This run uses the ASAP7 PDK with modified .lib files. The gates' delay, capacitance and power values were changed, so the results differ from those of the original ASAP7. The other PDK files (.lef, .gds, wire RC) are unchanged.

File: src/rtl/seg_scan_display_if.sv
// Signal bundle between the debug data sources, the scan driver and the board pins.
// The slave side is the scan driver; the master side feeds channel data and controls.
interface seg_scan_display_if #(
  parameter int DIGITS = 8,
  parameter int CH     = 8,
  parameter int CW     = (CH > 1) ? $clog2(CH) : 1
);
  logic [CH*DIGITS*4-1:0] ch_data;
  logic [CW-1:0]          ch_sel;
  logic                   auto_cycle;
  logic                   freeze;
  logic                   blank_lz;
  logic [DIGITS-1:0]      dp_mask;
  logic [DIGITS-1:0]      an;
  logic [6:0]             seg;
  logic                   dp;
  logic [CW-1:0]          chan_shown;
  logic                   frame_tick;

  modport master (
    output ch_data, ch_sel, auto_cycle, freeze, blank_lz, dp_mask,
    input  an, seg, dp, chan_shown, frame_tick
  );

  modport slave (
    input  ch_data, ch_sel, auto_cycle, freeze, blank_lz, dp_mask,
    output an, seg, dp, chan_shown, frame_tick
  );
endinterface

File: src/rtl/seg_scan_display.sv
// Multiplexed seven-segment scan driver: prescaled digit scan, per-frame snapshot of a
// selected or auto-rotated channel, leading-zero blanking and decimal points.
module seg_scan_display #(
  parameter int DIGITS        = 8,
  parameter int CH            = 8,
  parameter int CLK_DIV       = 50000,
  parameter int FRAMES_PER_CH = 256,
  parameter int CW            = (CH > 1) ? $clog2(CH) : 1
) (
  input logic               clk,
  input logic               rst,
  seg_scan_display_if.slave bus
);
  localparam int PW = $clog2(CLK_DIV);
  localparam int IW = (DIGITS > 1) ? $clog2(DIGITS) : 1;
  localparam int FW = (FRAMES_PER_CH > 1) ? $clog2(FRAMES_PER_CH) : 1;
  localparam int SW = DIGITS * 4;

  logic [PW-1:0]     pre;
  logic [IW-1:0]     idx;
  logic [FW-1:0]     fcnt;
  logic [CW-1:0]     chan;
  logic [CW-1:0]     chan_next;
  logic [SW-1:0]     snap;
  logic              tick;
  logic              wrap;
  logic              last_frame;
  logic              upper_zero;
  logic [DIGITS-1:0] blank;
  logic [3:0]        nib;

  function automatic logic [6:0] encode(input logic [3:0] v);
    case (v)
      4'h0: encode = 7'h40;
      4'h1: encode = 7'h79;
      4'h2: encode = 7'h24;
      4'h3: encode = 7'h30;
      4'h4: encode = 7'h19;
      4'h5: encode = 7'h12;
      4'h6: encode = 7'h02;
      4'h7: encode = 7'h78;
      4'h8: encode = 7'h00;
      4'h9: encode = 7'h18;
      4'hA: encode = 7'h08;
      4'hB: encode = 7'h03;
      4'hC: encode = 7'h46;
      4'hD: encode = 7'h21;
      4'hE: encode = 7'h06;
      default: encode = 7'h0E;
    endcase
  endfunction

  assign tick       = (pre == PW'(CLK_DIV - 1));
  assign wrap       = tick && (idx == IW'(DIGITS - 1));
  assign last_frame = (fcnt == FW'(FRAMES_PER_CH - 1));
  assign nib        = snap[int'(idx)*4 +: 4];

  always_ff @(posedge clk or posedge rst) begin
    if (rst) begin
      pre <= '0;
      idx <= '0;
    end else if (tick) begin
      pre <= '0;
      idx <= wrap ? '0 : idx + 1'b1;
    end else begin
      pre <= pre + 1'b1;
    end
  end

  // Out-of-range manual selections fall back to channel 0.
  always_comb begin
    chan_next = chan;
    if (!bus.auto_cycle) begin
      chan_next = (int'(bus.ch_sel) >= CH) ? '0 : bus.ch_sel;
    end else if (last_frame) begin
      chan_next = (int'(chan) == CH - 1) ? '0 : chan + 1'b1;
    end
  end

  // Snapshot only at the frame wrap so a frame never mixes two data words.
  always_ff @(posedge clk or posedge rst) begin
    if (rst) begin
      chan <= '0;
      snap <= '0;
      fcnt <= '0;
    end else begin
      if (wrap && !bus.freeze) begin
        chan <= chan_next;
        snap <= bus.ch_data[int'(chan_next)*SW +: SW];
      end
      if (!bus.auto_cycle) begin
        fcnt <= '0;
      end else if (wrap && !bus.freeze) begin
        fcnt <= last_frame ? '0 : fcnt + 1'b1;
      end
    end
  end

  // Scan from the top digit down; a digit blanks while everything above it is zero.
  always_comb begin
    upper_zero = 1'b1;
    blank      = '0;
    for (int i = DIGITS - 1; i >= 1; i--) begin
      upper_zero = upper_zero && (snap[i*4 +: 4] == 4'h0);
      blank[i]   = bus.blank_lz && upper_zero;
    end
  end

  always_ff @(posedge clk or posedge rst) begin
    if (rst) begin
      bus.an         <= '1;
      bus.seg        <= 7'h7F;
      bus.dp         <= 1'b1;
      bus.chan_shown <= '0;
      bus.frame_tick <= 1'b0;
    end else begin
      bus.an         <= ~(DIGITS'(1) << idx);
      bus.seg        <= blank[idx] ? 7'h7F : encode(nib);
      bus.dp         <= ~bus.dp_mask[idx];
      bus.chan_shown <= chan;
      bus.frame_tick <= (pre == '0) && (idx == '0);
    end
  end
endmodule

File: src/flat_wrapper.sv
// flat-port wrapper written by rule: the top's interface ports become plain ports
module seg_scan_display_flat 
#(
  parameter int DIGITS        = 8,
  parameter int CH            = 8,
  parameter int CLK_DIV       = 50000,
  parameter int FRAMES_PER_CH = 256,
  parameter int CW            = (CH > 1) ? $clog2(CH) : 1
)
  (clk, rst, bus_ch_data, bus_ch_sel, bus_auto_cycle, bus_freeze, bus_blank_lz, bus_dp_mask, bus_an, bus_seg, bus_dp, bus_chan_shown, bus_frame_tick);
  seg_scan_display_if #(.DIGITS(DIGITS), .CH(CH), .CW(CW)) bus_i ();
  input logic clk;
  input logic rst;
  input wire logic [$bits(bus_i.ch_data)-1:0] bus_ch_data;
  input wire logic [$bits(bus_i.ch_sel)-1:0] bus_ch_sel;
  input wire logic [$bits(bus_i.auto_cycle)-1:0] bus_auto_cycle;
  input wire logic [$bits(bus_i.freeze)-1:0] bus_freeze;
  input wire logic [$bits(bus_i.blank_lz)-1:0] bus_blank_lz;
  input wire logic [$bits(bus_i.dp_mask)-1:0] bus_dp_mask;
  output wire logic [$bits(bus_i.an)-1:0] bus_an;
  output wire logic [$bits(bus_i.seg)-1:0] bus_seg;
  output wire logic [$bits(bus_i.dp)-1:0] bus_dp;
  output wire logic [$bits(bus_i.chan_shown)-1:0] bus_chan_shown;
  output wire logic [$bits(bus_i.frame_tick)-1:0] bus_frame_tick;
  assign bus_i.ch_data = bus_ch_data;
  assign bus_i.ch_sel = bus_ch_sel;
  assign bus_i.auto_cycle = bus_auto_cycle;
  assign bus_i.freeze = bus_freeze;
  assign bus_i.blank_lz = bus_blank_lz;
  assign bus_i.dp_mask = bus_dp_mask;
  assign bus_an = bus_i.an;
  assign bus_seg = bus_i.seg;
  assign bus_dp = bus_i.dp;
  assign bus_chan_shown = bus_i.chan_shown;
  assign bus_frame_tick = bus_i.frame_tick;
  seg_scan_display #(.DIGITS(DIGITS), .CH(CH), .CLK_DIV(CLK_DIV), .FRAMES_PER_CH(FRAMES_PER_CH), .CW(CW)) u_core (.clk(clk), .rst(rst), .bus(bus_i));
endmodule
File: config.mk
export PLATFORM = asap7
export DESIGN_NAME = seg_scan_display_flat
export DESIGN_NICKNAME = d
export VERILOG_FILES = /design/src/rtl/seg_scan_display_if.sv /design/src/rtl/seg_scan_display.sv /design/src/flat_wrapper.sv
export SDC_FILE = /design/constraint.sdc
export NUM_CORES = 1
export LEC_CHECK = 0
export ABC_CLOCK_PERIOD_IN_PS = 1250
export BUFFER_PORTS_ARGS = -buffer_cell BUFx2_ASAP7_75t_R
export CAP_MARGIN = 20
export CORE_MARGIN = 2
export CORE_UTILIZATION = 45
export CORNER = TC
export CTS_CLUSTER_DIAMETER = 5
export CTS_CLUSTER_SIZE = 24
export DETAILED_ROUTE_END_ITERATION = 16
export PLACE_DENSITY = 0.72
export SLEW_MARGIN = 20
export SYNTH_ARGS = -nofsm -noshare
export SYNTH_HDL_FRONTEND = slang
export SYNTH_SLANG_ARGS = --single-unit
export TC_NLDM_LIB_FILES = /design/modified/asap7sc7p5t_AO_RVT_TT_nldm_211120.lib /design/modified/asap7sc7p5t_INVBUF_RVT_TT_nldm_220122.lib /design/modified/asap7sc7p5t_OA_RVT_TT_nldm_211120.lib /design/modified/asap7sc7p5t_SIMPLE_RVT_TT_nldm_211120.lib /design/modified/asap7sc7p5t_SEQ_RVT_TT_nldm_220123.lib
File: constraint.sdc
# times in ps, capacitances in fF
create_clock -name clk -period 1250 [get_ports clk]
set_clock_uncertainty 15 [all_clocks]
set_input_delay 62.5 -clock clk [delete_from_list [all_inputs] [get_ports clk]]
set_output_delay 62.5 -clock clk [all_outputs]
set_load 0.5 [all_outputs]
File: asap7_excerpts/config.mk
# From asap7/config.mk (excerpt)
# The design's config.mk overrides what is set with ?=.
export DONT_USE_CELLS          = *x1p*_ASAP7* *xp*_ASAP7*
export DONT_USE_CELLS          += SDF* ICG*
export MIN_ROUTING_LAYER       ?= M2
export MIN_CLK_ROUTING_LAYER   ?= M4
export MAX_ROUTING_LAYER       ?= M7
File: asap7_excerpts/tech.lef
# From asap7/lef/asap7_tech_1x_201209.lef (excerpt)
LAYER M2
  TYPE ROUTING ;
  DIRECTION HORIZONTAL ;
  WIDTH 0.018 ;
  PITCH 0.045 0.036 ;
END M2
LAYER M3
  TYPE ROUTING ;
  DIRECTION VERTICAL ;
  PITCH 0.036 ;
  WIDTH 0.018 ;
END M3
LAYER M4
  TYPE ROUTING ;
  DIRECTION HORIZONTAL ;
  PITCH 0.048 ;
  WIDTH 0.024 ;
END M4
LAYER M5
  TYPE ROUTING ;
  DIRECTION VERTICAL ;
  PITCH 0.048 ;
  WIDTH 0.024 ;
END M5
LAYER M6
  TYPE ROUTING ;
  DIRECTION HORIZONTAL ;
  PITCH 0.064 ;
  WIDTH 0.032 ;
END M6
LAYER M7
  TYPE ROUTING ;
  DIRECTION VERTICAL ;
  PITCH 0.064 ;
  WIDTH 0.032 ;
  TYPE ROUTING ;
  DIRECTION VERTICAL ;
END M7
# From asap7/lef/asap7sc7p5t_28_R_1x_220121a.lef (excerpt)
SITE asap7sc7p5t
  CLASS CORE ;
  SIZE 0.054 BY 0.270 ;
END asap7sc7p5t
File: asap7_excerpts/setRC.tcl
# From asap7/setRC.tcl (excerpt)
# kohm/um and fF/um, for estimates until the routed wires are extracted.
set_layer_rc -layer M2 -resistance 4.62311E-02 -capacitance 1.84542E-01
set_layer_rc -layer M3 -resistance 3.63251E-02 -capacitance 1.53955E-01
set_layer_rc -layer M4 -resistance 2.03083E-02 -capacitance 1.89434E-01
set_layer_rc -layer M5 -resistance 1.93005E-02 -capacitance 1.71593E-01
set_layer_rc -layer M6 -resistance 1.18619E-02 -capacitance 1.76146E-01
set_layer_rc -layer M7 -resistance 1.25311E-02 -capacitance 1.47030E-01
set_wire_rc -signal -resistance 3.23151E-02 -capacitance 1.73323E-01
set_wire_rc -clock -resistance 5.13971E-02 -capacitance 1.44549E-01
File: asap7_excerpts/modified/cells.lib
/* modified .lib (not the original values) */
/* Excerpt of the modified library that the flow read. Cells: for some kinds of gate, the type with
   the most total area after synthesis (run 1). It also covers part of the worst setup path after
   synthesis (run 1). Delay tables are given for some arcs of that path, cut to the rows and columns
   near its slews and loads. Of an arc's conditions, only those that set its delay on the path are
   kept. The other tables are samples, cut to their first index points. Units and nominal
   conditions, the same in each file, are given once. Other cells, attributes and tables are
   omitted. */
/* /design/modified/asap7sc7p5t_AO_RVT_TT_nldm_211120.lib (modified) */
library (asap7sc7p5t_AO_RVT_TT_nldm_211120) {
  delay_model : table_lookup;
  capacitive_load_unit (1,ff);
  leakage_power_unit : "1pW";
  time_unit : "1ps";
  voltage_unit : "1V";
  nom_voltage : 0.7;
  lu_table_template (delay_template_7x7_x1) {
    variable_1 : input_net_transition;
    variable_2 : total_output_net_capacitance;
  }
  power_lut_template (power_template_7x7_x1) {
    variable_1 : input_transition_time;
    variable_2 : total_output_net_capacitance;
  }
  cell (AO21x1_ASAP7_75t_R) {
    area : 0.08748;
    leakage_power () {
      value : 77.6531;
    }
    pin (Y) {
      direction : output;
      function : "(A1 * A2) + (B)";
      timing () {
        related_pin : "A1";
        timing_sense : positive_unate;
        timing_type : combinational;
        cell_rise (delay_template_7x7_x1) {
          index_1 ("5, 10");
          index_2 ("0.72, 1.44, 2.88");
          values ( \
            "20.5308, 24.5604, 31.8827", \
            "21.895, 25.9227, 33.2383" \
          );
        }
      }
      internal_power () {
        related_pin : "B";
        when : "(!A1 * !A2)";
        rise_power (power_template_7x7_x1) {
          index_1 ("5, 10");
          index_2 ("0.72, 1.44");
          values ( \
            "0.124319, 0.129305", \
            "0.119202, 0.123907" \
          );
        }
      }
    }
    pin (A1) {
      direction : input;
      capacitance : 0.544905;
    }
    pin (A2) {
      direction : input;
      capacitance : 0.55862;
    }
    pin (B) {
      direction : input;
      capacitance : 0.559322;
    }
  }
}
/* /design/modified/asap7sc7p5t_INVBUF_RVT_TT_nldm_220122.lib (modified) */
library (asap7sc7p5t_INVBUF_RVT_TT_nldm_211120) {
  lu_table_template (delay_template_7x7_x1) {
    variable_1 : input_net_transition;
    variable_2 : total_output_net_capacitance;
  }
  cell (BUFx2_ASAP7_75t_R) {
    area : 0.0729;
    leakage_power () {
      value : 133.697;
    }
    pin (Y) {
      direction : output;
      function : "A";
    }
    pin (A) {
      direction : input;
      capacitance : 0.59305;
    }
  }
  cell (BUFx3_ASAP7_75t_R) {
    area : 0.08748;
    pin (Y) {
      direction : output;
      function : "A";
      timing () {
        related_pin : "A";
        timing_sense : positive_unate;
        timing_type : combinational;
        cell_fall (delay_template_7x7_x1) {
          index_1 ("20, 40, 80");
          index_2 ("2.88, 5.76");
          values ( \
            "26.66, 30.7701", \
            "33.6134, 37.8597", \
            "43.2384, 47.7324" \
          );
        }
      }
    }
    pin (A) {
      direction : input;
      capacitance : 0.698845;
    }
  }
  cell (INVx1_ASAP7_75t_R) {
    area : 0.04374;
    leakage_power () {
      value : 52.6936;
    }
    pin (Y) {
      direction : output;
      function : "!A";
      timing () {
        related_pin : "A";
        timing_sense : negative_unate;
        timing_type : combinational;
        cell_rise (delay_template_7x7_x1) {
          index_1 ("5, 10");
          index_2 ("0.72, 1.44");
          values ( \
            "12.5019, 17.8127", \
            "15.7458, 21.0248" \
          );
        }
      }
    }
    pin (A) {
      direction : input;
      capacitance : 0.638526;
    }
  }
}
/* /design/modified/asap7sc7p5t_OA_RVT_TT_nldm_211120.lib (modified) */
library (asap7sc7p5t_OA_RVT_TT_nldm_211120) {
  lu_table_template (delay_template_7x7_x1) {
    variable_1 : input_net_transition;
    variable_2 : total_output_net_capacitance;
  }
  cell (OA21x2_ASAP7_75t_R) {
    area : 0.10206;
    leakage_power () {
      value : 117.363;
    }
    pin (Y) {
      direction : output;
      function : "(A1 * B) + (A2 * B)";
      timing () {
        related_pin : "A1";
        timing_sense : positive_unate;
        timing_type : combinational;
        cell_rise (delay_template_7x7_x1) {
          index_1 ("5, 10");
          index_2 ("1.44, 2.88, 5.76");
          values ( \
            "27.9764, 32.8679, 41.3578", \
            "29.9936, 34.8818, 43.3612" \
          );
        }
      }
    }
    pin (A1) {
      direction : input;
      capacitance : 0.610152;
    }
    pin (A2) {
      direction : input;
      capacitance : 0.64338;
    }
    pin (B) {
      direction : input;
      capacitance : 0.629919;
    }
  }
}
/* /design/modified/asap7sc7p5t_SIMPLE_RVT_TT_nldm_211120.lib (modified) */
library (asap7sc7p5t_SIMPLE_RVT_TT_nldm_211120) {
  lu_table_template (delay_template_7x7_x1) {
    variable_1 : input_net_transition;
    variable_2 : total_output_net_capacitance;
  }
  power_lut_template (power_template_7x7_x1) {
    variable_1 : input_transition_time;
    variable_2 : total_output_net_capacitance;
  }
  cell (AND2x2_ASAP7_75t_R) {
    area : 0.08748;
    leakage_power () {
      value : 116.833;
    }
    pin (Y) {
      direction : output;
      function : "(A * B)";
      timing () {
        related_pin : "B";
        timing_sense : positive_unate;
        timing_type : combinational;
        cell_rise (delay_template_7x7_x1) {
          index_1 ("10, 20, 40");
          index_2 ("1.44, 2.88");
          values ( \
            "38.5069, 45.1047", \
            "44.0849, 50.6341", \
            "53.4096, 60.119" \
          );
        }
      }
      internal_power () {
        related_pin : "B";
        rise_power (power_template_7x7_x1) {
          index_1 ("5, 10");
          index_2 ("1.44, 2.88, 5.76");
          values ( \
            "0.245136, 0.256234, 0.267597", \
            "0.240401, 0.251377, 0.263001" \
          );
        }
      }
    }
    pin (A) {
      direction : input;
      capacitance : 0.705656;
    }
    pin (B) {
      direction : input;
      capacitance : 0.76843;
    }
  }
  cell (MAJx2_ASAP7_75t_R) {
    area : 0.13122;
    leakage_power () {
      value : 173.044;
    }
    pin (Y) {
      direction : output;
      function : "(A * B) + (A * C) + (B * C)";
      timing () {
        related_pin : "A";
        timing_sense : positive_unate;
        timing_type : combinational;
        cell_rise (delay_template_7x7_x1) {
          index_1 ("5, 10");
          index_2 ("1.44, 2.88, 5.76");
          values ( \
            "39.0336, 45.96, 57.7205", \
            "41.6907, 48.6033, 60.3633" \
          );
        }
      }
    }
    pin (A) {
      direction : input;
      capacitance : 0.651404;
    }
    pin (B) {
      direction : input;
      capacitance : 1.2292;
    }
    pin (C) {
      direction : input;
      capacitance : 1.04532;
    }
  }
  cell (NAND2x1_ASAP7_75t_R) {
    area : 0.08748;
    leakage_power () {
      value : 53.8289;
    }
    pin (Y) {
      direction : output;
      function : "(!A) + (!B)";
      timing () {
        related_pin : "A";
        timing_sense : negative_unate;
        timing_type : combinational;
        cell_rise (delay_template_7x7_x1) {
          index_1 ("5, 10");
          index_2 ("0.72, 1.44");
          values ( \
            "12.0374, 15.4759", \
            "14.0273, 17.5786" \
          );
        }
      }
    }
    pin (A) {
      direction : input;
      capacitance : 0.970379;
    }
    pin (B) {
      direction : input;
      capacitance : 0.970524;
    }
  }
  cell (NOR3x1_ASAP7_75t_R) {
    area : 0.16038;
    leakage_power () {
      value : 50.5904;
    }
    pin (Y) {
      direction : output;
      function : "(!A * !B * !C)";
      timing () {
        related_pin : "A";
        timing_sense : negative_unate;
        timing_type : combinational;
        cell_rise (delay_template_7x7_x1) {
          index_1 ("5, 10");
          index_2 ("0.72, 1.44");
          values ( \
            "10.0797, 13.3662", \
            "11.5611, 14.9388" \
          );
        }
      }
    }
    pin (A) {
      direction : input;
      capacitance : 1.35532;
    }
    pin (B) {
      direction : input;
      capacitance : 1.31656;
    }
    pin (C) {
      direction : input;
      capacitance : 1.27226;
    }
  }
  cell (OR3x1_ASAP7_75t_R) {
    area : 0.08748;
    leakage_power () {
      value : 64.2112;
    }
    pin (Y) {
      direction : output;
      function : "(A) + (B) + (C)";
      timing () {
        related_pin : "C";
        timing_sense : positive_unate;
        timing_type : combinational;
        cell_fall (delay_template_7x7_x1) {
          index_1 ("40, 80");
          index_2 ("1.44, 2.88, 5.76, 11.52");
          values ( \
            "67.7206, 78.2218, 96.2917, 130.039", \
            "77.2856, 88.1515, 106.535, 140.473" \
          );
        }
      }
    }
    pin (A) {
      direction : input;
      capacitance : 0.585594;
    }
    pin (B) {
      direction : input;
      capacitance : 0.547531;
    }
    pin (C) {
      direction : input;
      capacitance : 0.547815;
    }
  }
  cell (TIEHIx1_ASAP7_75t_R) {
    area : 0.04374;
    leakage_power () {
      value : 0.429648;
    }
    pin (H) {
      direction : output;
      function : "1";
    }
  }
  cell (XOR2x2_ASAP7_75t_R) {
    area : 0.16038;
    leakage_power () {
      value : 246.474;
    }
    pin (Y) {
      direction : output;
      function : "(A * !B) + (!A * B)";
      timing () {
        related_pin : "B";
        timing_sense : negative_unate;
        timing_type : combinational;
        when : "A";
        cell_rise (delay_template_7x7_x1) {
          index_1 ("20, 40");
          index_2 ("1.44, 2.88, 5.76");
          values ( \
            "68.3083, 75.1684, 86.95", \
            "78.9444, 85.9236, 97.6976" \
          );
        }
      }
    }
    pin (A) {
      direction : input;
      capacitance : 1.27996;
    }
    pin (B) {
      direction : input;
      capacitance : 1.35112;
    }
  }
}
/* /design/modified/asap7sc7p5t_SEQ_RVT_TT_nldm_220123.lib (modified) */
library (asap7sc7p5t_SEQ_RVT_TT_nldm_220123) {
  lu_table_template (delay_template_7x7) {
    variable_1 : input_net_transition;
    variable_2 : total_output_net_capacitance;
  }
  power_lut_template (passive_power_template_7x1) {
    variable_1 : input_transition_time;
  }
  cell (DFFASRHQNx1_ASAP7_75t_R) {
    area : 0.37908;
    leakage_power () {
      value : 181.79;
    }
    pin (QN) {
      direction : output;
      function : "IQN";
      timing () {
        related_pin : "CLK";
        timing_sense : non_unate;
        timing_type : rising_edge;
        cell_fall (delay_template_7x7) {
          index_1 ("5, 10");
          index_2 ("2.88, 5.76");
          values ( \
            "89.3974, 107.258", \
            "91.6974, 109.558" \
          );
        }
      }
    }
    pin (CLK) {
      direction : input;
      capacitance : 0.629543;
      internal_power () {
        when : "(!D * !RESETN * !SETN * !QN)";
        rise_power (passive_power_template_7x1) {
          index_1 ("5, 10, 20");
          values ( \
            "0.315077, 0.311647, 0.305889" \
          );
        }
      }
    }
    pin (D) {
      direction : input;
      capacitance : 0.763883;
    }
    pin (RESETN) {
      direction : input;
      capacitance : 1.00611;
    }
    pin (SETN) {
      direction : input;
      capacitance : 1.46805;
    }
    ff (IQN,IQNN) {
      clear : "!SETN";
      clocked_on : "CLK";
      next_state : "!D";
      preset : "!RESETN";
    }
  }
}
Results with the modified .lib:
* The excerpt's cells in the synthesized netlist (run 1)
** Cells by type
- DFFASRHQNx1 :: count 82, area of all instances 31.085 µm²
- AND2x2 :: count 185, area of all instances 16.184 µm²
- AO21x1 :: count 166, area of all instances 14.522 µm²
- OA21x2 :: count 103, area of all instances 10.512 µm²
- OR3x1 :: count 85, area of all instances 7.436 µm²
- BUFx2 :: count 96, area of all instances 6.998 µm²
- INVx1 :: count 67, area of all instances 2.931 µm²
- NAND2x1 :: count 24, area of all instances 2.100 µm²
- XOR2x2 :: count 10, area of all instances 1.604 µm²
- NOR3x1 :: count 4, area of all instances 0.642 µm²
- MAJx2 :: count 1, area of all instances 0.131 µm²
- BUFx3 :: count 1, area of all instances 0.087 µm²
- TIEHIx1 :: count 1, area of all instances 0.044 µm²
- types not in the excerpt (20) :: count 202, area of all instances 24.946 µm²
- total :: count 1027, area of all instances 119.221 µm²

* Cell delays on the worst setup path before layout (run 1)
No wires, ideal clock.
** Launch
- Path kind :: register -> register
- Clock arrival at the launching flip-flop :: 0.0 ps
** Arcs
- DFFASRHQNx1 :: timing arc CLK->QN, edges rise->fall, input transition 0.0 ps, load capacitance 5.08 fF, cell delay 100.8 ps, arrival at the output 100.8 ps
- OR4x1 :: timing arc A->Y, edges fall->fall, input transition 69.4 ps, load capacitance 0.70 fF, cell delay 82.5 ps, arrival at the output 183.3 ps
- BUFx3 :: timing arc A->Y, edges fall->fall, input transition 26.4 ps, load capacitance 5.68 fF, cell delay 32.9 ps, arrival at the output 216.2 ps
- OR5x1 :: timing arc E->Y, edges fall->fall, input transition 19.4 ps, load capacitance 3.50 fF, cell delay 110.3 ps, arrival at the output 326.5 ps
- OR4x1 :: timing arc D->Y, edges fall->fall, input transition 63.6 ps, load capacitance 2.94 fF, cell delay 100.2 ps, arrival at the output 426.7 ps
- OR3x1 :: timing arc C->Y, edges fall->fall, input transition 53.3 ps, load capacitance 3.02 fF, cell delay 82.4 ps, arrival at the output 509.1 ps
- OR2x6 :: timing arc B->Y, edges fall->fall, input transition 49.3 ps, load capacitance 2.94 fF, cell delay 64.2 ps, arrival at the output 573.2 ps
- XOR2x2 :: timing arc B->Y, edges fall->rise, input transition 22.1 ps, load capacitance 0.77 fF, cell delay 66.2 ps, arrival at the output 639.4 ps
- AND2x2 :: timing arc B->Y, edges rise->rise, input transition 20.0 ps, load capacitance 0.76 fF, cell delay 41.0 ps, arrival at the output 680.4 ps
** At the end point
- Arrival :: 680.4 ps
- Data required time :: 1199.7 ps
- Slack :: 519.3 ps

Results with the modified .lib:
==> results, run 1 <==
- The flow ran to the end, and the final reports show no timing, DRC or antenna violations.
- The routed design has ~4000 microns of wire.
- The cell taking the most area after synthesis is DFFASRHQNx1_ASAP7_75t_R.
- Setup repair after global routing left no endpoint under its margin.
- Synthesis produced a netlist whose cell count is approximately 1,000.
- Data arrives at the worst endpoint at roughly 900 ps.
- For this run, the number of Yosys warnings is 1.
- Measured against its own limit, the worst slew margin works out to 25.7%.
- The largest incremental delay on the critical path is 141 ps.
- The worst setup path is launched from a register.
- The starting utilization of the core area is 46.2%.
- The post-detailed-route wirelength per cell is around 2.7 microns.
- The area enclosed by the die boundary is 411 sq um.
- The overall die height is 20.3 microns.
- The cell area power density is 1590 nW/um^2.
- The M4 wirelength from detailed routing is 580 microns.
- The number of nets with antenna violations after detailed routing is 0.
- Of the total synthesized cell area, the portion taken by AND, OR, NAND and NOR gates is 30.0%.
- The worst register-to-register path begins at u_core.chan[1].
- Setup violations remaining at the end of the flow were counted as 0.
- In this run, synthesis produced a sequential element count of about 80.
- Entering global routing, the biggest net connects 65 pins.
- In this run the biggest area consumer among cell types represents 26.1% of the synthesized area.
- Counting along the longest clock path gives a buffer depth of 2.
- Counting tap cells, the placed design contains a total of 1,435 instances.
- The number of distinct library cells after synthesis is 33.
- A synthesized cell averages 0.116 sq um.
- The total count of hold-check failures in the final report is 0.
- Among all flip-flop cells after synthesis, the most frequent one is DFFASRHQNx1_ASAP7_75t_R.
- The sum of M3 wire segment lengths after detailed routing is 1650 microns.
- The total of buffers placed on input and output ports is just under 300.
- The fraction of the cycle the final worst path needs is 67.3%.
- 0 antenna diodes ended up in the layout.
- At the later pin of the worst-skew pair, clock insertion delay measures between 70 and 80 ps.
- Counting every sink on the clock net gives 82.
- At the worst endpoint, the required time is around 1300 ps.
- The via count of the first global-routing pass is approximately 10,000.
- In this run the worst path has a maximum fanout of 64.
- Summing the sequential cell areas from Yosys gives 26.1% of the chip area.
- In this run the core area contains 59 standard-cell rows.
- The H-tree depth reported by CTS is 3.
- In this run the worst hold path is classified as in2async.
- Cells fill 56.2% of the core in the end.
- Following the worst setup path forward leads to its endpoint at u_core.snap[2].
- After clock tree synthesis, the clock-pin slew on the worst setup and hold paths is roughly 36 ps.
- The design draws 0.000230 W.
- The worst setup path is captured at a register.
- Summing the areas of all compound-gate instances in the mapped netlist gives about a third of the synthesized area.
- The placed wire-length estimate after detailed placement is 3100 microns.
- After synthesis, the cell types taking the most area are DFFASRHQNx1_ASAP7_75t_R (26%), AND2x2_ASAP7_75t_R (14%), AO21x1_ASAP7_75t_R (12%).
- In the synthesized netlist the async set-or-reset flop fraction comes to 100%.
- IR analysis of the VDD net gives a maximum drop of 1.09 mV.
- The cell area that synthesis handed to floorplanning was about 120 sq um.
- By instance count, the cell type seen most on the critical path is BUFx3_ASAP7_75t_R.
- Detailed routing inserted a total of ~11,000 vias.
- CTS placed an instance of BUFx4_ASAP7_75t_R at the clock tree root.
- For this block, wires on M2 add up to 1360 microns.
- The final critical-path required period is 842 ps.
- After routing, the total negative slack on setup checks comes to 0 ps.
- The leakage dissipation is 90.3 nW.
- At the pin with the least slew margin, the transition time is 238 ps.
- The DRC marker count from the first detailed-route iteration is 335.
- The signal on the critical path passes through BUFx3, INVx3, AOI22x1, OA211x2, BUFx3, OR4x1, OA21x2, AO22x1, AO21x1.
- The worst register-to-register path ends at u_core.snap[2].
- The clock buffer count from CTS is 9.
- The main combinational cell family by area after synthesis is compound AO/OA/AOI/OAI gates.
- The worst register-to-register path has a depth of 9.
- The critical path in this run is classified as reg2reg.
- The number of nets in the finished design is 1,605.
- The area after detailed placement is approximately 140 sq um.
- Compared with the post-synthesis result, the final layout area differs by 21.7%.
- The timing-limited maximum frequency is 1190 MHz.
- The beginning of the critical path is u_core.chan[1].
- Measured along the x axis, the die boundary spans 20.3 microns.
- After global routing the overflow that remains totals 0.
- The max-capacitance violation count is 0.
- The number of design rule violations left after detail routing is 0.
- The final weighted congestion in routability-driven placement is 0.609.
- The first-pass detailed-route iteration total is 4.
- The all-layer global routing usage is 11.1%.
- The finished layout holds 1,456 standard cells, fillers aside.
- The first-pass GRT wire length is approximately 5800 microns.
- The core outline area is about 260 sq um.
- The final design area excluding fillers is 145 sq um.
- The number of I/O pins is 292.
- The cell with the biggest individual delay on the critical path is INVx3_ASAP7_75t_R.
- After detailed routing, the number of vias per cell comes to 7.83.
- The number of pins exceeding their max-slew limit in the final report came to 0.
- Summing the areas of all fa, ha and maj instances in the mapped netlist gives less than 1% of the synthesized area.
- The register-to-register setup slack is 408 ps.
- TritonCTS built the clock tree.
- The post-route netlist has 52.1% of its cells at a drive strength greater than 1.
- Summing the areas of all xor and xnor instances in the mapped netlist gives ~2% of the synthesized area.
cells in the mapped netlist, types with 2 or more instances:
| library cell | n |
|---|---|
| AO21x1_ASAP7_75t_R | 166 |
| AND2x2_ASAP7_75t_R | 185 |
| OA22x2_ASAP7_75t_R | 2 |
| OR3x1_ASAP7_75t_R | 85 |
| AO22x1_ASAP7_75t_R | 30 |
| AOI21x1_ASAP7_75t_R | 2 |
| XNOR2x2_ASAP7_75t_R | 5 |
| BUFx2_ASAP7_75t_R | 96 |
| AO222x2_ASAP7_75t_R | 33 |
| OR2x2_ASAP7_75t_R | 6 |
| AND4x1_ASAP7_75t_R | 9 |
| AND5x1_ASAP7_75t_R | 4 |
| OR5x1_ASAP7_75t_R | 5 |
| OA21x2_ASAP7_75t_R | 103 |
| NOR2x1_ASAP7_75t_R | 7 |
| DFFASRHQNx1_ASAP7_75t_R | 82 |
| OA211x2_ASAP7_75t_R | 18 |
| NOR3x1_ASAP7_75t_R | 4 |
| XOR2x2_ASAP7_75t_R | 10 |
| OR4x1_ASAP7_75t_R | 46 |
| INVx1_ASAP7_75t_R | 67 |
| AND3x1_ASAP7_75t_R | 15 |
| AO221x1_ASAP7_75t_R | 6 |
| OAI21x1_ASAP7_75t_R | 9 |
| NAND2x1_ASAP7_75t_R | 24 |
layout make-up:
cell class | count | area, sq um
sequential | 82 | 31.1
clock buffer | 11 | 1.56
fill | 1548 | 113
inverter | 67 | 3.03
tap | 118 | 3.44
multi-input combinational | 780 | 78.1
clock inverter | 5 | 0.904
tie | 82 | 3.59
timing repair buffer | 311 | 23.4
logic make-up (layout without fill, tap and decap cells):
| logic type | Yosys count | in the layout |
|---|---|---|
| flops | 82 | 82 |
| other cells | 1 | 82 |
| fa+ha+maj | 1 | 1 |
| xor+xnor | 15 | 15 |
| compound gates | 372 | 372 |
| simple gates | 392 | 392 |
| buf+inv | 164 | 394 |
worst max-delay path, delay by kind of cell (launching register included):
kind	cells	cell delay [ps]
simple gates	1	114
compound gates	5	265
buf+inv	3	296
flops	1	83
per-layer routing:
layer,vias up,part of all wire [%],track usage (%)
M1,4229,-,-
M2,5881,34,25.2
M3,1032,41,19.0
M4,250,15,4.59
M5,8,9.9,6.57
M6,4,0.025,0
M7,-,0,0
layout by cell type, fill, tap and decap left out, drive strengths merged, types with 5 or more instances in the layout:
master / n
AND2: 185
AND3: 16
AND4: 9
AO21: 166
AO22: 30
AO221: 6
AO222: 33
BUF: 322
DFFASRHQN: 82
INV: 70
NAND2: 24
NOR2: 7
OA21: 103
OA211: 18
OAI21: 9
OR2: 7
OR3: 85
OR4: 46
OR5: 5
TIEHI: 82
XNOR2: 5
XOR2: 10
registers in the layout, indices dropped and copies added (netlist names):
signal,flops
u_core.bus.an,8
u_core.bus.chan_shown,3
u_core.bus.dp,1
u_core.bus.frame_tick,1
u_core.bus.seg,7
u_core.chan,3
u_core.fcnt,8
u_core.idx,3
u_core.pre,16
u_core.snap,32
per-stage QoR:
stage	hold WS [ps]	worst slack, ps
after floorplan	67.9	275
after global placement	73.3	455
after detailed placement	74.8	451
after CTS	15.5	442
after global routing	13.8	398
final	14.1	408
worst min path at each step:
stage / from / endpoint / slack (ps) / depth (start not counted)
2_1_floorplan: u_core.chan[2] / u_core.chan[2] / 68 / 1
3_3_place_gp: u_core.pre[0] / u_core.pre[0] / 73 / 0
3_5_place_dp: u_core.pre[0] / u_core.pre[0] / 75 / 0
4_1_cts: bus_dp_mask[6] / u_core.bus.dp / 16 / 4
5_1_grt: rst / u_core.snap[21] / 14 / 3
6_report: rst / u_core.bus.frame_tick / 14 / 3
power by group:
group | internal, W | leakage (nW) | switching [W]
clock network | 0.0000353 | 2.63 | 0.0000369
registers | 0.0000640 | 8.21 | 0.00000217
logic | 0.0000578 | 79.5 | 0.0000337
total | 0.000157 | 90.3 | 0.0000727
repair_timing:
item                      4_1_cts  5_1_grt
hold endpoints to repair       13        0
hold buffers                    3        0
setup buffers                   0        0
resized for setup               0        0
No activity file was read; power rests on OpenSTA's default activity.
==> run 2: changes to the inputs <==
--- a/config.mk
+++ b/config.mk
@@ -5,7 +5,7 @@
 export SDC_FILE = /design/constraint.sdc
 export NUM_CORES = 1
 export LEC_CHECK = 0
-export ABC_CLOCK_PERIOD_IN_PS = 1250
+export ABC_CLOCK_PERIOD_IN_PS = 710
 export BUFFER_PORTS_ARGS = -buffer_cell BUFx2_ASAP7_75t_R
 export CAP_MARGIN = 20
 export CORE_MARGIN = 2
@@ -14,7 +14,7 @@
 export CTS_CLUSTER_DIAMETER = 5
 export CTS_CLUSTER_SIZE = 24
 export DETAILED_ROUTE_END_ITERATION = 16
-export PLACE_DENSITY = 0.72
+export PLACE_DENSITY = 0.75
 export SLEW_MARGIN = 20
 export SYNTH_ARGS = -nofsm -noshare
 export SYNTH_HDL_FRONTEND = slang
==> constraint.sdc (replaced) <==
# times in ps, capacitances in fF
create_clock -name clk -period 710 [get_ports clk]
set_clock_uncertainty 15 [all_clocks]
set_input_delay 35.5 -clock clk [delete_from_list [all_inputs] [get_ports clk]]
set_output_delay 35.5 -clock clk [all_outputs]
set_load 0.5 [all_outputs]
Results with the modified .lib:
==> run 2 against run 1 <==
Sequential cell count stayed put. Cell count is 1.4% higher. Setup slack worse by 380 ps. Count of clock-buffer cells in the layout is 2 lower. Utilization is 0.38 points higher. Via count is 0.37% higher. Clock power is 34% higher. Critical path depth is 2 lower. Fmax is 23% higher. Critical endpoint is now u_core.pre[14].
==> results, run 2 (synthesis results as in run 1) <==
- The fraction of final layout cells sized beyond drive strength 1 came to 52.9% (was 52.1%).
- The final weighted congestion in routability-driven placement is 0.597 (was 0.609).
- The endpoint kind of the worst setup timing path is a register (unchanged).
- The largest incremental delay on the critical path is 105 ps (was 141 ps).
- The class of the tightest hold or removal check is in2async (unchanged).
- The setup slack at placement is 26.5 ps (was 451 ps).
- The die width was 20.3 microns (unchanged).
- The final design area excluding fillers is 146 sq um (was 145 sq um).
- The area after detailed placement is 144 sq um (was 142 sq um).
- The measured slew at the worst slew-check pin is 196 ps (was 238 ps).
- Leading registers by flop count: u_core.snap x32, u_core.pre x16 (unchanged).
- The all-layer global routing usage is 10.9% (was 11.1%).
- The DRC marker count from the first detailed-route iteration came to 442 (was 335).
- The final setup slack of the worst path was 26.6 ps (was 408 ps).
- The final core utilization is 56.6% (was 56.2%).
- The leakage dissipation is 93.2 nW (was 90.3 nW).
- The placed wire-length estimate after detailed placement is 3010 microns (was 3100 microns).
- The number of nets with antenna violations after detailed routing came to 0 (unchanged).
- The maximum vdd ir drop is 1.77 mV (was 1.09 mV).
- The number of nets in the finished design is 1,626 (was 1,605).
- The signed area change from the synthesized netlist to the final layout is 22.5% (was 21.7%).
- The flip-flop count of the largest register, all copies and words added was 32 (unchanged).
- CP cell instances: OR4x1, OR5x1, OR4x1, OR3x1, OR2x6, XOR2x2, AND2x2 (was BUFx3, INVx3, AOI22x1, OA211x2, BUFx3, OR4x1, OA21x2, AO22x1, AO21x1).
- The number of buffers inserted to repair setup after CTS is 0 (unchanged).
- The max-capacitance violation count is 0 (unchanged).
- The H-tree depth reported by CTS came to 3 (unchanged).
- The first-pass detailed-route iteration total is 4 (unchanged).
- The buffer levels on the longest clock path was 2 (unchanged).
- The cell area power density was 2560 nW/um^2 (was 1590 nW/um^2).
- The number of cells upsized or downsized after cts came to 0 (unchanged).
- The fraction of the cycle the final worst path needs is 96.2% (was 67.3%).
- The final critical-path required period is 683 ps (was 842 ps).
- The overall die height is 20.3 microns (unchanged).
- The critical path's most frequent cell is OR4x1_ASAP7_75t_R (was BUFx3_ASAP7_75t_R).
- The insertion delay to the later sink of the worst-skew pair is 78 ps (about the same).
- The total count of hold-check failures in the final report is 0 (unchanged).
- The largest fanout on the critical path is 4 (was 64).
- The core outline area came to 258 sq um (unchanged).
- The clock tree root buffer cell is BUFx4_ASAP7_75t_R (unchanged).
- The max-slew headroom at the worst pin is 38.8% (was 25.7%).
- The clock-pin transition on the worst setup and hold timing paths was 33 ps (was 36 ps).
- The pin count of the biggest net entering global routing is 65 (unchanged).
- The area enclosed by the die boundary is 411 sq um (unchanged).
- The clock buffer count from CTS is 9 (unchanged).
- The startpoint-to-endpoint class of the critical path is reg2reg (unchanged).
- The worst endpoint data arrival time is 727 ps (was 900 ps).
- The endpoint required time on the critical path is 753 ps (was 1308 ps).
- The detailed-route wire length is 3860 microns (was 3990 microns).
- The most common cell after layout, fill and taps aside is BUFx2_ASAP7_75t_R (unchanged).
- The final antenna diode count came to 0 (unchanged).
- The number of pins exceeding their max-slew limit in the final report came to 0 (unchanged).
- The post-detailed-route wirelength per cell was 2.61 microns (was 2.74 microns).
- The largest register by flop count is u_core.snap (unchanged).
- The number of I/O pins was 292 (unchanged).
- The post-layout total power is 0.000373 W (was 0.000230 W).
- The total of buffers placed on input and output ports is 291 (unchanged).
- The via total after detailed routing came to 11,400 (about the same).
- The cell with the biggest individual delay on the critical path is DFFASRHQNx1_ASAP7_75t_R (was INVx3_ASAP7_75t_R).
- The type of element launching the critical path is a register (unchanged).
- The number of failing setup endpoints in the final timing report is 0 (unchanged).
- The total number of placement rows is 59 (unchanged).
- The total overflow reported by the global router came to 0 (unchanged).
- Result of the run: finished clean (unchanged).
- Commonest cells after routing, fill and taps aside: BUFx2_ASAP7_75t_R (298), AND2x2_ASAP7_75t_R (185), AO21x1_ASAP7_75t_R (166) (was BUFx2_ASAP7_75t_R (294), AND2x2_ASAP7_75t_R (185), AO21x1_ASAP7_75t_R (166)).
- The clock sink total is 82 (unchanged).
- The number of design rule violations left after detail routing came to 0 (unchanged).
- The via count of the first global-routing pass is 10,300 (was 9,980).
- The timing-limited maximum frequency is 1460 MHz (was 1190 MHz).
- Unrepaired setup endpoints after global routing: no (unchanged).
- The CTS tree is built (unchanged).
- The via density per instance is 7.75 (was 7.83).
- The first-pass GRT wire length is 5700 microns (was 5800 microns).
- The starting utilization of the core area came to 46.2% (unchanged).
==> run 2: cell types whose count changed in the layout (fill, tap and decap cells not counted), sizes merged <==
cell,delta
BUF,+19
INV,+2
CKINVDC,-1
==> run 2: final cells by class <==
cell class,instances,area [sq um]
well taps,118,3.44
repair buffers,332,25.1
flip-flops and latches,82,31.1
inverters,67,3.08
clock inverters,6,0.700
fillers,1445,112
clock buffers,9,0.919
tie cells,82,3.59
multi-input cells,780,78.1
==> run 2: where the power goes <==
| part | leakage [nW] | total (W) | internal (W) | switching [W] |
|---|---|---|---|---|
| logic | 83.3 | 0.000160 | 0.000102 | 0.0000584 |
| registers | 8.21 | 0.000116 | 0.000113 | 0.00000360 |
| clock network | 1.62 | 0.0000970 | 0.0000361 | 0.0000609 |
| total | 93.2 | 0.000373 | 0.000250 | 0.000123 |
==> run 2: what timing repair did <==
item                       in CTS  in global routing
hold endpoints to repair       28                  0
hold buffers                    7                  0
setup endpoints to repair       0                  0
==> run 2: path summary, 6_finish.rpt <==
check | slack (ps) | to | from | cells after the start
worst min register to register | 72 | u_core.chan[2] | u_core.chan[2] | 1
max in group asynchronous | 478 | u_core.snap[17] | rst | 5
worst max-delay path | 27 | u_core.pre[14] | u_core.pre[2] | 7
worst min-delay path | 9 | u_core.bus.frame_tick | rst | 4
min in group clk | 11 | u_core.bus.dp | bus_dp_mask[6] | 5
worst max register to register | 27 | u_core.pre[14] | u_core.pre[2] | 7
==> run 2: critical path: cells and delay by family, from the launching register on <==
kind	cells	cell delay [ps]
AND/OR/NAND/NOR	6	477
flip-flops	1	105
XOR/XNOR	1	67
==> run 2: routing by layer <==
metal	vias to the layer above	global-route usage [%]	routed length, microns
M7	-	0	0
M5	6	6.65	408
M1	4270	-	-
M2	5927	22.9	1230
M4	249	5.29	556
M6	0	0	0
M3	994	19.3	1660
==> run 2: through the flow <==
stage	cells	hold WS [ps]	setup TNS (ps)
CTS	1476	6.78	0
detailed placement	1454	62.9	0
finish	1476	9.32	0
global route	1476	6.82	0
global placement	1452	62.6	0
floorplan	1108	45.2	-7.07
==> run 3: changes to the inputs <==
--- a/config.mk
+++ b/config.mk
@@ -5,7 +5,7 @@
 export SDC_FILE = /design/constraint.sdc
 export NUM_CORES = 1
 export LEC_CHECK = 0
-export ABC_CLOCK_PERIOD_IN_PS = 710
+export ABC_CLOCK_PERIOD_IN_PS = 750
 export BUFFER_PORTS_ARGS = -buffer_cell BUFx2_ASAP7_75t_R
 export CAP_MARGIN = 20
 export CORE_MARGIN = 2
@@ -14,7 +14,8 @@
 export CTS_CLUSTER_DIAMETER = 5
 export CTS_CLUSTER_SIZE = 24
 export DETAILED_ROUTE_END_ITERATION = 16
-export PLACE_DENSITY = 0.75
+export GPL_TIMING_DRIVEN = 0
+export PLACE_DENSITY = 0.72
 export SLEW_MARGIN = 20
 export SYNTH_ARGS = -nofsm -noshare
 export SYNTH_HDL_FRONTEND = slang
==> constraint.sdc (replaced) <==
# times in ps, capacitances in fF
create_clock -name clk -period 750 [get_ports clk]
set_clock_uncertainty 15 [all_clocks]
set_input_delay 37.5 -clock clk [delete_from_list [all_inputs] [get_ports clk]]
set_output_delay 37.5 -clock clk [all_outputs]
set_load 0.5 [all_outputs]
Results with the modified .lib:
==> run 3 against run 2 <==
Power decreased by 2.5%. Count of clock-buffer cells in the layout unchanged. Utilization increased by 1.8 points. Clock power decreased by 0.8%. Largest cell class unchanged. Register-to-register slack got worse by 16 ps. Critical path type unchanged.
==> results, run 3 (synthesis results as in run 1) <==
- The global-route M4 utilization is 4.36% (was 5.29%).
- The fraction of power consumed by combinational cells was 43.3% (was 42.8%).
- The H-tree depth reported by CTS is 3 (unchanged).
- The flip-flop count of the largest register, all copies and words added is 32 (unchanged).
- The die width is 20.3 microns (unchanged).
- The pin count of the biggest net entering global routing was 40 (was 65).
- The global-route track usage on M2 is 25.5% (was 22.9%).
- The fraction of final layout cells sized beyond drive strength 1 is 54.9% (was 52.9%).
- CP cell instances: OR4x1, BUFx3, OR5x1, OR4x1, OR3x2, OR4x1, XOR2x2, AND2x2 (was OR4x1, OR5x1, OR4x1, OR3x1, OR2x6, XOR2x2, AND2x2).
- The largest incremental delay on the critical path is 103 ps (was 105 ps).
- The switching fraction of total power came to 33.5% (was 32.9%).
- The endpoint kind of the worst setup timing path was a register (unchanged).
- The clock buffer count from CTS is 9 (unchanged).
- The detailed-route wire length is 4150 microns (was 3860 microns).
- The overall die height is 20.3 microns (unchanged).
- The number of design rule violations left after detail routing was 0 (unchanged).
- The insertion delay to the later sink of the worst-skew pair is 79 ps (was 78 ps).
- The final hold slack is 10.6 ps (was 9.32 ps).
- The starting utilization of the core area is 46.2% (unchanged).
- The first-pass detailed-route iteration total is 4 (unchanged).
- The total number of placement rows was 59 (unchanged).
- The signed area change from the synthesized netlist to the final layout is 26.5% (was 22.5%).
- The post-detailed-route wirelength per cell is 2.69 microns (was 2.61 microns).
- The final antenna diode count came to 0 (unchanged).
- The most heavily used metal layer in global routing is M2 (unchanged).
- The DRC marker count from the first detailed-route iteration came to 328 (was 442).
- The global-route track usage on M3 came to 20.0% (was 19.3%).
- The number of pins exceeding their max-slew limit in the final report is 0 (unchanged).
- The number of nets in the finished design is 1,692 (was 1,626).
- The register-to-register setup slack is 11 ps (was 27 ps).
- The leakage dissipation is 98.3 nW (was 93.2 nW).
- The type of element launching the critical path is a register (unchanged).
- The endpoint required time on the critical path is 788 ps (was 753 ps).
- The part of the total power dissipated in sequential elements was 30.3% (was 31.2%).
- The worst endpoint data arrival time was 777 ps (was 727 ps).
- The number of I/O pins is 292 (unchanged).
- The clock sink total is 82 (unchanged).
- The final total negative setup slack is 0 ps (unchanged).
- The final critical-path required period is 739 ps (was 683 ps).
- The fraction of the cycle the final worst path needs is 98.5% (was 96.2%).
- The most common cell after layout, fill and taps aside was BUFx2_ASAP7_75t_R (unchanged).
- The critical path's most frequent cell is OR4x1_ASAP7_75t_R (unchanged).
- The clock-pin transition on the worst setup and hold timing paths is 36 ps (was 33 ps).
- The measured slew at the worst slew-check pin is 142 ps (was 196 ps).
- The final weighted congestion in routability-driven placement was 0.599 (was 0.597).
- The total count of hold-check failures in the final report is 0 (unchanged).
- The maximum vdd ir drop is 1.98 mV (was 1.77 mV).
- The max-capacitance violation count came to 0 (unchanged).
- The number of nets with antenna violations after detailed routing came to 0 (unchanged).
- The largest fanout on the critical path is 8 (was 4).
- The max-slew headroom at the worst pin is 55.5% (was 38.8%).
- The switching power is 0.000122 W (was 0.000123 W).
- The core outline area came to 258 sq um (unchanged).
- The start of the worst register-to-register path is u_core.pre[3] (was u_core.pre[2]).
- The via total after detailed routing is 12,000 (was 11,400).
- The total of buffers placed on input and output ports is 289 (was 291).
- The timing-limited maximum frequency is 1350 MHz (was 1460 MHz).
- The fill cell total of the finished layout is 1,581 (was 1,445).
- The via count of the first global-routing pass came to 10,500 (was 10,300).
- The startpoint-to-endpoint class of the critical path is reg2reg (unchanged).
- The first-pass GRT wire length is 6020 microns (was 5700 microns).
- The clock share of power is 26.4% (was 26.0%).
- The total overflow reported by the global router is 0 (unchanged).
- The hold-critical path depth is 5.
- The placed wire-length estimate after detailed placement is 3460 microns (was 3010 microns).
- The via density per instance is 7.75 (about the same).
- The endpoint of the worst register-to-register path is u_core.fcnt[5] (was u_core.pre[14]).
- The buffer levels on the longest clock path is 2 (unchanged).
- Result of the run: finished clean (unchanged).
- Leading registers by flop count: u_core.snap x32, u_core.pre x16 (unchanged).
- The CTS tree is built (unchanged).
- The worst hold path begins at bus_dp_mask[6].
- Unrepaired setup endpoints after global routing: no (unchanged).
- The cell area power density was 2420 nW/um^2 (was 2560 nW/um^2).
- The clock tree root buffer cell is BUFx4_ASAP7_75t_R (unchanged).
- The class of the tightest hold or removal check is in2reg (was in2async).
- The all-layer global routing usage is 11.7% (was 10.9%).
- The worst-case hold path end point is u_core.bus.dp.
- The largest register by flop count was u_core.snap (unchanged).
- The area enclosed by the die boundary was 411 sq um (unchanged).
- The number of failing setup endpoints in the final timing report is 0 (unchanged).
- The worst reg2reg path depth was 8 (was 7).
- The cell with the biggest individual delay on the critical path is DFFASRHQNx1_ASAP7_75t_R (unchanged).
- Commonest cells after routing, fill and taps aside: BUFx2_ASAP7_75t_R (392), AND2x2_ASAP7_75t_R (185), AO21x1_ASAP7_75t_R (166) (was BUFx2_ASAP7_75t_R (298), AND2x2_ASAP7_75t_R (185), AO21x1_ASAP7_75t_R (166)).
- The internal power summed over all cells came to 0.000242 W (was 0.000250 W).
==> run 3: changes by cell type in the layout (fill, tap and decap cells not counted), sizes merged <==
cell  previous run  this run
BUF            341       407
INV             72        73
==> run 3: worst max path at each step <==
stage	from	end	slack, ps	cells past startpoint
global placement	u_core.pre[0]	u_core.fcnt[5]	-10	8
finish	u_core.pre[3]	u_core.fcnt[5]	11	8
global route	u_core.pre[3]	u_core.fcnt[5]	0.7	8
floorplan	u_core.pre[0]	u_core.pre[14]	19	8
detailed placement	u_core.pre[0]	u_core.fcnt[5]	-11	8
CTS	u_core.pre[2]	u_core.fcnt[5]	3	8
==> run 3: cell type report <==
class	count	area (sq um)	area share, %
multi-input combinational	780	78.1	51.8
tap	118	3.44	2.28
timing repair buffer	301	22.7	15.1
tie	82	3.59	2.38
clock inverter	7	0.816	0.542
clock buffer	9	0.919	0.609
inverter	67	3.03	2.01
buffer	97	7.09	4.70
sequential	82	31.1	20.6
==> run 3: critical path: cells and delay by family (launching register included) <==
kind / cells / cell delay (ps)
DFF: 1 / 103
buffers and inverters: 1 / 34
xor gates and xnor gates: 1 / 79
and+or+nand+nor: 6 / 482
==> run 3: repair_timing <==
| item | 4_1_cts | 5_1_grt |
|---|---|---|
| gates resized for setup | 0 | 1 |
| pin swaps | 0 | 0 |
| hold endpoints to repair | 45 | 0 |
| hold buffers | 7 | 0 |
| setup endpoints to repair | 2 | 2 |
| setup buffers | 2 | 1 |
==> run 3: metrics by stage <==
step	cells	power (W)	cell area, sq um	setup WS (ps)	utilization, %
floorplan	1108	0.000221	123	19.3	-
global route	1543	0.000374	151	0.651	58.4
CTS	1542	0.000364	151	2.69	58.4
finish	1543	0.000364	151	10.9	58.4
detailed placement	1517	0.000270	148	-11.1	57.4
global placement	1515	0.000267	147	-10.5	57.1
==> run 3: per-layer routing <==
layer	wire (microns)	part of all wire [%]	vias up
M5	488	12	2
M2	1360	33	6254
M4	596	14	255
M7	0	0	-
M1	-	-	4403
M6	0	0	0
M3	1710	41	1040
==> run 3: power groups by stage <==
stage | Clock (W) | Combinational (W) | Sequential, W
after floorplan | 0 | 0.000107 | 0.000113
after global placement | 0 | 0.000153 | 0.000114
after detailed placement | 0 | 0.000156 | 0.000114
after CTS | 0.0000965 | 0.000157 | 0.000110
after global routing | 0.000100 | 0.000163 | 0.000111
final | 0.0000962 | 0.000158 | 0.000110
